### config.mk
export PLATFORM = asap7
export DESIGN_NAME = multicycle_ctrl
export DESIGN_NICKNAME = d
export VERILOG_FILES = /design/src/rtl/multicycle_ctrl.sv
export SDC_FILE = /design/constraint.sdc
export NUM_CORES = 1
export LEC_CHECK = 0
export BUFFER_PORTS_ARGS = -buffer_cell BUFx3_ASAP7_75t_R
export CELL_PAD_IN_SITES_DETAIL_PLACEMENT = 0
export CELL_PAD_IN_SITES_GLOBAL_PLACEMENT = 1
export CORE_ASPECT_RATIO = 1.5
export CORE_MARGIN = 1
export CORE_UTILIZATION = 32
export CORNER = BC
export DETAILED_ROUTE_END_ITERATION = 16
export PLACE_DENSITY = 0.81
export SLEW_MARGIN = 10
export SYNTH_ARGS = -nofsm -noshare
export SYNTH_HDL_FRONTEND = slang
export SYNTH_SLANG_ARGS = --single-unit
export TNS_END_PERCENT = 30
### constraint.sdc
# times in ps, capacitances in fF
create_clock -name clk -period 180 [get_ports clk]
set_input_delay 18 -clock clk [delete_from_list [all_inputs] [get_ports clk]]
set_output_delay 18 -clock clk [all_outputs]
set_load 2 [all_outputs]
### src/rtl/multicycle_ctrl.sv
// multicycle_ctrl: multicycle ARM-subset main FSM, ALU decoder and PC-write logic with MemReady waits and iterative MUL
module multicycle_ctrl #(
  parameter int ALU_W      = 3,
  parameter int MUL_EN     = 1,
  parameter int MUL_CYCLES = 4
) (
  input  logic             clk,
  input  logic             reset,
  input  logic [1:0]       Op,
  input  logic [5:0]       Funct,
  input  logic [3:0]       Rd,
  input  logic             IsMul,
  input  logic             MemReady,
  output logic [1:0]       FlagW,
  output logic             PCS,
  output logic             NextPC,
  output logic             RegW,
  output logic             MemW,
  output logic             IRWrite,
  output logic             AdrSrc,
  output logic [1:0]       ResultSrc,
  output logic [1:0]       ALUSrcA,
  output logic [1:0]       ALUSrcB,
  output logic [1:0]       ImmSrc,
  output logic [1:0]       RegSrc,
  output logic [ALU_W-1:0] ALUControl,
  output logic             MulBusy,
  output logic [3:0]       StateDbg
);
  typedef enum logic [3:0] {
    FETCH, DECODE, MEMADR, MEMREAD, MEMWB, MEMWRITE,
    EXECUTER, EXECUTEI, ALUWB, BRANCH, MULEXEC
  } state_t;
  state_t state, next;
  logic [3:0] cnt;
  logic [3:0] cmd;
  logic [2:0] ctl;
  logic alu_op, branch;
  assign cmd = Funct[4:1];
  always_ff @(posedge clk or negedge reset)
    if (!reset) begin
      state <= FETCH;
      cnt   <= '0;
    end else begin
      state <= next;
      cnt   <= (state == DECODE && next == MULEXEC) ? 4'(MUL_CYCLES - 1) :
               (state == MULEXEC && cnt != 4'd0) ? cnt - 4'd1 : cnt;
    end
  always_comb begin
    next = FETCH;
    case (state)
      FETCH:    next = MemReady ? DECODE : FETCH;
      DECODE:   next = (Op == 2'b01) ? MEMADR :
                       (Op == 2'b00 && IsMul && MUL_EN != 0) ? MULEXEC :
                       (Op == 2'b00 && Funct[5]) ? EXECUTEI :
                       (Op == 2'b00) ? EXECUTER :
                       (Op == 2'b10) ? BRANCH : FETCH;
      MEMADR:   next = Funct[0] ? MEMREAD : MEMWRITE;
      MEMREAD:  next = MemReady ? MEMWB : MEMREAD;
      MEMWRITE: next = MemReady ? FETCH : MEMWRITE;
      EXECUTER: next = ALUWB;
      EXECUTEI: next = ALUWB;
      MULEXEC:  next = (cnt == 4'd0) ? ALUWB : MULEXEC;
      default:  next = FETCH;
    endcase
  end
  // FETCH strobes are gated by reset so nothing fires while reset is held
  always_comb begin
    IRWrite   = 1'b0;
    NextPC    = 1'b0;
    RegW      = 1'b0;
    MemW      = 1'b0;
    AdrSrc    = 1'b0;
    ResultSrc = 2'b00;
    ALUSrcA   = 2'b00;
    ALUSrcB   = 2'b00;
    alu_op    = 1'b0;
    branch    = 1'b0;
    MulBusy   = 1'b0;
    case (state)
      FETCH: begin
        ALUSrcA   = 2'b01;
        ALUSrcB   = 2'b10;
        ResultSrc = 2'b10;
        IRWrite   = MemReady & reset;
        NextPC    = MemReady & reset;
      end
      DECODE: begin
        ALUSrcA   = 2'b01;
        ALUSrcB   = 2'b10;
        ResultSrc = 2'b10;
      end
      MEMADR:   ALUSrcB = 2'b01;
      MEMREAD:  AdrSrc = 1'b1;
      MEMWB: begin
        ResultSrc = 2'b01;
        RegW      = 1'b1;
      end
      MEMWRITE: begin
        AdrSrc = 1'b1;
        MemW   = 1'b1;
      end
      EXECUTER: alu_op = 1'b1;
      EXECUTEI: begin
        ALUSrcB = 2'b01;
        alu_op  = 1'b1;
      end
      MULEXEC: begin
        alu_op  = 1'b1;
        MulBusy = 1'b1;
      end
      ALUWB:    RegW = (cmd != 4'b1010);
      BRANCH: begin
        ALUSrcA   = 2'b10;
        ALUSrcB   = 2'b01;
        ResultSrc = 2'b10;
        branch    = 1'b1;
      end
      default: ;
    endcase
  end
  always_comb begin
    ctl = (state == MULEXEC) ? 3'b101 :
          (cmd == 4'b0010 || cmd == 4'b1010) ? 3'b001 :
          (cmd == 4'b0000) ? 3'b010 :
          (cmd == 4'b1100) ? 3'b011 :
          (cmd == 4'b0001) ? 3'b100 : 3'b000;
    ALUControl = alu_op ? ALU_W'(ctl) : '0;
    FlagW = !alu_op ? 2'b00 :
            (state == MULEXEC) ? {Funct[0], 1'b0} :
            (cmd == 4'b1010) ? 2'b11 :
            {Funct[0], Funct[0] & (cmd == 4'b0100 || cmd == 4'b0010)};
  end
  assign PCS      = (Rd == 4'hF && RegW) || branch;
  assign ImmSrc   = Op;
  assign RegSrc   = {Op == 2'b01, Op == 2'b10};
  assign StateDbg = state;
endmodule
==> run_results.csv, run 1 <==
group,metric,value,unit
synth,synth_area,12.8,µm²
global_routing,grt_overflow,0,
critical_path,crit_path_end,"FlagW[0]",
die,initial_core_util,33.1,%
drt,wl_m2,104,µm
hold_path,hold_class,"input port to async pin",
synth,syn_area_per_cell,0.117,µm²
final_layout,drive_gt1_share,59.1,%
drt,first_iter_violations,31,
outcome,status,"complete, but fails checks",
die,die_area,70.0,µm²
timing,min_period_over_period,109,%
synth,synth_cell_types,35,
global_routing,grt_max_degree,10,
placed_design,port_buffers,41,
timing,layout_setup_ws,-16.2,ps
timing,fmax,5.10,GHz
final_layout,layout_commonest_cell,"BUFx3",
critical_path,endpoint_kind,"output pin",
final_layout,layout_common_cells,"BUFx3, INVx1, AND3x1",
critical_path,cpPeakStageDelay,59,ps
job,maxCapViolCount,0,
timing,setup_viol_count_final,16,
pwr,ir_drop,15700,µV
critical_path,regToRegSetupSlack,-12,ps
critical_path,path_depth,5,
drt,routed_wl,342,µm
final_layout,utilization,51.9,%
timing,grt_setup_unrepaired,"yes",
drt,dr.pass1.iters,2,
critical_path,crit_path_start,"StateDbg[2]$_DFF_PN0_",
drt,route.m3.wl,185,µm
synth,yosysWarnings,1,
critical_path,worst-setup-path-type,"register to output pin",
critical_path,cp_max_fo,5,
drt,wl_per_cell,1.47,µm
clock_tree,cts_root_buffer,"BUFx2",
final_layout,num_antenna_cells,0,
placed_design,gp_congestion,0.473,
global_routing,first_global_vias,1252,
placed_design,dpl.cell_count,220,
critical_path,start_kind,"register",
critical_path,critPathTopFamily,"flip-flops",
die,fp.dieW,7.17,µm
timing,period_needed,196,ps
critical_path,required,162,ps
critical_path,timing.rr.end,"cnt[2]$_DFFE_PN0P_",
timing,relSlewSlack,85.2,%
critical_path,crit_top_cell,"BUFx3",
clock_tree,cts_buffers,3,
die,die_y,9.76,µm
clock_tree,numClockSinks,8,
drt,vias,1257,
final_layout,syn2layout_area_growth,56.6,%
timing,hold_violations,0,
synth,postSynthCellCount,110,
timing,worstMarginPinSlew,47.3,ps
drt,m4WireLength,36,µm
timing,finClkSkew,1.82,ps
placed_design,dp_hpwl,290,µm
critical_path,cp_num_buf_inv,2,
critical_path,r2r-start,"StateDbg[3]$_DFF_PN0_",
synth,ys_ff_latch,8,
critical_path,crit_slowest_cell,"DFFASRHQNx1",
timing,drv_slew,0,
clock_tree,cts.path.max_buffers,2,
critical_path,crit_arrival,178,ps
clock_tree,clk_pin_slew,12,ps
outcome,violations,"negative setup slack",
placed_design,pre_cts_ws,-4.57,ps
die,core_area,38.8,µm²
final_layout,finalNonFillerCells,232,
drt,ant_nets,0,
critical_path,reg2reg_depth,8,
final_layout,layout.nets,194,
global_routing,grt_pass1_wl,536,µm
pwr,power_density,36900,nW/µm²
clock_tree,clk_latency,28,ps
critical_path,path_cells,"OR3x2, BUFx3, NOR2x2, OA21x2, BUFx3",
drt,drc,0,
clock_tree,cts_tree,"done",
drt,avgViaCountPerCell,5.42,
clock_tree,cts_htree_levels,1,
die,row_count,28,
drt,dr.max_layer_used,"M5",
die,ios,42,
synth,synth_seq_area_share,23.6,%
pwr,leakagePower,13.7,nW
global_routing,grt.total_usage,5.90,%
power by group:
group | switching [mW] | total [mW] | internal, mW
Combinational | 0.239 | 0.554 | 0.315
Sequential | 0.0425 | 0.143 | 0.101
Clock | 0.0223 | 0.0446 | 0.0223
metal layers:
| layer | track usage, % | vias up |
|---|---|---|
| M1 | - | 510 |
| M2 | 10.0 | 660 |
| M3 | 13.6 | 65 |
| M4 | 2.13 | 22 |
| M5 | 2.44 | 0 |
| M6 | 0 | 0 |
| M7 | 0 | - |
how the worst min path moves through the flow:
stage | from | to | slack, ps | depth (start not counted)
2_1_floorplan | reset | StateDbg[0]$_DFF_PN0_ | 1 | 0
3_3_place_gp | reset | StateDbg[2]$_DFF_PN0_ | 23 | 1
3_5_place_dp | reset | cnt[2]$_DFFE_PN0P_ | 23 | 1
4_1_cts | reset | StateDbg[1]$_DFF_PN0_ | 11 | 3
5_1_grt | reset | cnt[2]$_DFFE_PN0P_ | 11 | 3
6_report | reset | cnt[1]$_DFFE_PN0P_ | 11 | 3
cell usage after synthesis:
cell / number / area (µm²)
AND2x2: 6 / 0.525
AND3x1: 10 / 0.875
AND4x1: 4 / 0.408
AND5x1: 2 / 0.233
AO211x2: 1 / 0.233
AO21x1: 8 / 0.700
AO21x2: 1 / 0.102
AO221x1: 1 / 0.146
AO32x1: 1 / 0.117
AOI211x1: 2 / 0.350
AOI21x1: 2 / 0.233
BUFx12f: 1 / 0.262
BUFx2: 6 / 0.437
BUFx4f: 1 / 0.117
BUFx6f: 2 / 0.292
DFFASRHQNx1: 8 / 3.03
INVx1: 14 / 0.612
INVx2: 1 / 0.0583
INVx4: 1 / 0.0875
INVx5: 1 / 0.102
INVx8: 1 / 0.146
NAND2x1: 3 / 0.262
NOR2x1: 2 / 0.175
OA211x2: 5 / 0.583
OA21x2: 7 / 0.714
OA221x2: 1 / 0.233
OAI21x1: 2 / 0.233
OR2x2: 4 / 0.350
OR3x1: 4 / 0.350
OR3x4: 1 / 0.131
OR4x1: 3 / 0.306
OR4x2: 1 / 0.117
OR5x1: 1 / 0.117
TIEHIx1: 1 / 0.0437
XOR2x2: 1 / 0.160
registers in the layout, indices dropped and copies added (netlist names):
signal,cells
StateDbg,4
cnt,4
stage by stage:
| step | hold WS (ps) | instance area (µm²) | power [mW] | TNS, ps |
|---|---|---|---|---|
| after floorplan | 1.10 | 13.1 | 0.485 | -43.5 |
| after global placement | 22.8 | 18.7 | 0.636 | -3.69 |
| after detailed placement | 22.7 | 18.7 | 0.639 | -6.10 |
| after CTS | 11.4 | 19.9 | 0.733 | -142 |
| after global routing | 10.8 | 20.1 | 0.766 | -232 |
| final | 11.2 | 20.1 | 0.742 | -145 |
layout make-up:
class | instances | area (µm²)
clock buffers | 3 | 0.219
fillers | 217 | 18.7
inverters | 18 | 1.01
multi-input cells | 73 | 7.90
flip-flops and latches | 8 | 3.03
well taps | 56 | 1.63
tie cells | 8 | 0.350
repair buffers | 66 | 5.98
worst reg2reg max path, delay by kind of cell (launching register included):
family                 cells  stage delay [ps]
buffers and inverters      4               56
AND/OR/NAND/NOR            1               22
AO/OA/AOI/OAI              3               59
flip-flops                 1               52
cell families (layout without fill, tap and decap cells):
logic type,Yosys count,in the layout,share of synthesized area (%)
buf+inv,28,87,16.5
compound gates,31,31,28.4
simple gates,41,41,30.0
xor+xnor,1,1,1.25
other cells,1,8,0.341
flops,8,8,23.6
what timing repair did:
action	CTS	global route
setup endpoints to repair	17	17
pin swaps	10	1
hold buffers	2	0
cloned	0	0
gates resized for setup	9	2
setup buffers	6	1
hold endpoints to repair	8	0
No activity file was read; power rests on OpenSTA's default activity.
==> inputs of run 2 (changes only) <==
CELL_PAD_IN_SITES_DETAIL_PLACEMENT = 2   (was 0)
CELL_PAD_IN_SITES_GLOBAL_PLACEMENT = 2   (was 1)
CORE_UTILIZATION = 26   (was 32)
PLACE_DENSITY = 0.83   (was 0.81)
==> run_results.csv, run 2 (synthesis results as in run 1) <==
group,metric,value,unit
clock_tree,cts_tree,"done",
clock_tree,cts_root_buffer,"BUFx2",
die,die_area,82.1,µm²
outcome,violations,"negative setup slack",
timing,worstMarginPinSlew,35.2,ps
drt,wl_per_cell,2.00,µm
critical_path,endpoint_kind,"output pin",
pwr,ir_drop,8700,µV
final_layout,layout_common_cells,"BUFx3, INVx1, AND3x1",
global_routing,grt_overflow,0,
timing,grt_setup_unrepaired,"yes",
timing,setup_viol_count_final,15,
final_layout,layout_commonest_cell,"BUFx3",
timing,drv_slew,0,
die,row_count,31,
final_layout,syn2layout_area_growth,62.2,%
timing,worst_hold_slack,10.4,ps
die,initial_core_util,27.1,%
clock_tree,cts.path.max_buffers,2,
drt,wl_m2,163,µm
drt,m4WireLength,26,µm
final_layout,drive_gt1_share,60.0,%
drt,routed_wl,473,µm
pwr,power,0.798,mW
global_routing,first_global_vias,1377,
critical_path,start_kind,"register",
timing,fmax,5.07,GHz
placed_design,gp_congestion,0.504,
critical_path,worst-setup-path-type,"register to output pin",
die,core_area,47.5,µm²
outcome,status,"complete, but fails checks",
die,die_y,10.6,µm
critical_path,required,162,ps
clock_tree,clk_latency,29,ps
clock_tree,cts_htree_levels,1,
drt,ant_nets,0,
placed_design,dp_hpwl,342,µm
timing,period_needed,197,ps
pwr,power_density,38300,nW/µm²
drt,route.m3.wl,257,µm
critical_path,crit_arrival,179,ps
global_routing,grt.total_usage,6.89,%
die,fp.dieW,7.74,µm
pwr,leakagePower,14.5,nW
drt,dr.pass1.iters,2,
placed_design,dpl.cell_count,222,
global_routing,grt_pass1_wl,717,µm
clock_tree,clk_pin_slew,12,ps
timing,relSlewSlack,89.0,%
timing,min_period_over_period,110,%
clock_tree,cts_buffers,3,
job,maxCapViolCount,0,
final_layout,fillerInstances,329,
hold_path,hold_class,"input port to async pin",
timing,layout_setup_ws,-17.3,ps
placed_design,port_buffers,41,
timing,setup_tns,-135,ps
timing,finClkSkew,1.26,ps
timing,hold_violations,0,
global_routing,grt_max_degree,10,
clock_tree,numClockSinks,8,
die,ios,42,
critical_path,cp_max_fo,3,
drt,first_iter_violations,11,
drt,drc,0,
drt,avgViaCountPerCell,5.64,
final_layout,num_antenna_cells,0,
drt,vias,1336,
final_layout,finalNonFillerCells,237,
final_layout,layout.nets,193,
==> run 2: path summary, 6_finish.rpt <==
path	slack (ps)	from	cells after the start	end
max	-17	StateDbg[3]$_DFF_PN0_	6	ALUControl[0]
min	10	reset	3	cnt[3]$_DFFE_PN0P_
max reg2reg	-5	StateDbg[3]$_DFF_PN0_	7	cnt[2]$_DFFE_PN0P_
min reg2reg	42	cnt[3]$_DFFE_PN0P_	1	cnt[3]$_DFFE_PN0P_
max in group asynchronous	158	reset	3	StateDbg[0]$_DFF_PN0_
min in group clk	14	IsMul	3	StateDbg[2]$_DFF_PN0_
==> run 2: where the power goes <==
group | internal (mW) | total (mW) | switching, mW | leakage [nW]
Combinational | 0.340 | 0.624 | 0.284 | 13.4
Clock | 0.0224 | 0.0474 | 0.0250 | 0.130
Sequential | 0.100 | 0.126 | 0.0259 | 0.935
==> run 2: layout make-up <==
class / count / area (µm²) / share of cell area, %
Clock buffer: 3 / 0.219 / 1.05
Inverter: 18 / 1.04 / 4.97
Multi-Input combinational cell: 73 / 8.03 / 38.6
Sequential cell: 8 / 3.03 / 14.6
Tap cell: 62 / 1.81 / 8.68
Tie cell: 8 / 0.350 / 1.68
Timing Repair Buffer: 65 / 6.36 / 30.5
==> run 2: metal layers <==
metal	vias to the layer above	share of wire [%]	track usage, %
M4	29	5.5	1.17
M1	508	-	-
M7	-	0	0
M6	0	0	0
M3	71	54	16.0
M2	728	34	13.0
M5	0	5.5	2.73
==> run 2: what timing repair did <==
action                     CTS  global route
resized for setup           10            11
pin swaps                    8             5
hold endpoints to repair     8             0
setup buffers                8             2
hold buffers                 2             0
setup endpoints to repair   16            17
==> run 2: worst max-delay path, stage by stage, from the launching register on <==
cell and delay [ps]:
DFFASRHQNx1 48, BUFx3 19, OR4x2 37, INVx5 8, BUFx6f 13, AO21x1 11
BUFx3 13
==> run 2: per-stage QoR <==
| step | util, % | setup slack (ps) | area (µm²) |
|---|---|---|---|
| 2_1_floorplan | - | -16.7 | 13.1 |
| 3_3_place_gp | 39.0 | -2.19 | 18.5 |
| 3_5_place_dp | 39.0 | -4.55 | 18.5 |
| 4_1_cts | 42.3 | -13.8 | 20.1 |
| 5_1_grt | 43.9 | -21.0 | 20.8 |
| 6_report | 43.9 | -17.3 | 20.8 |
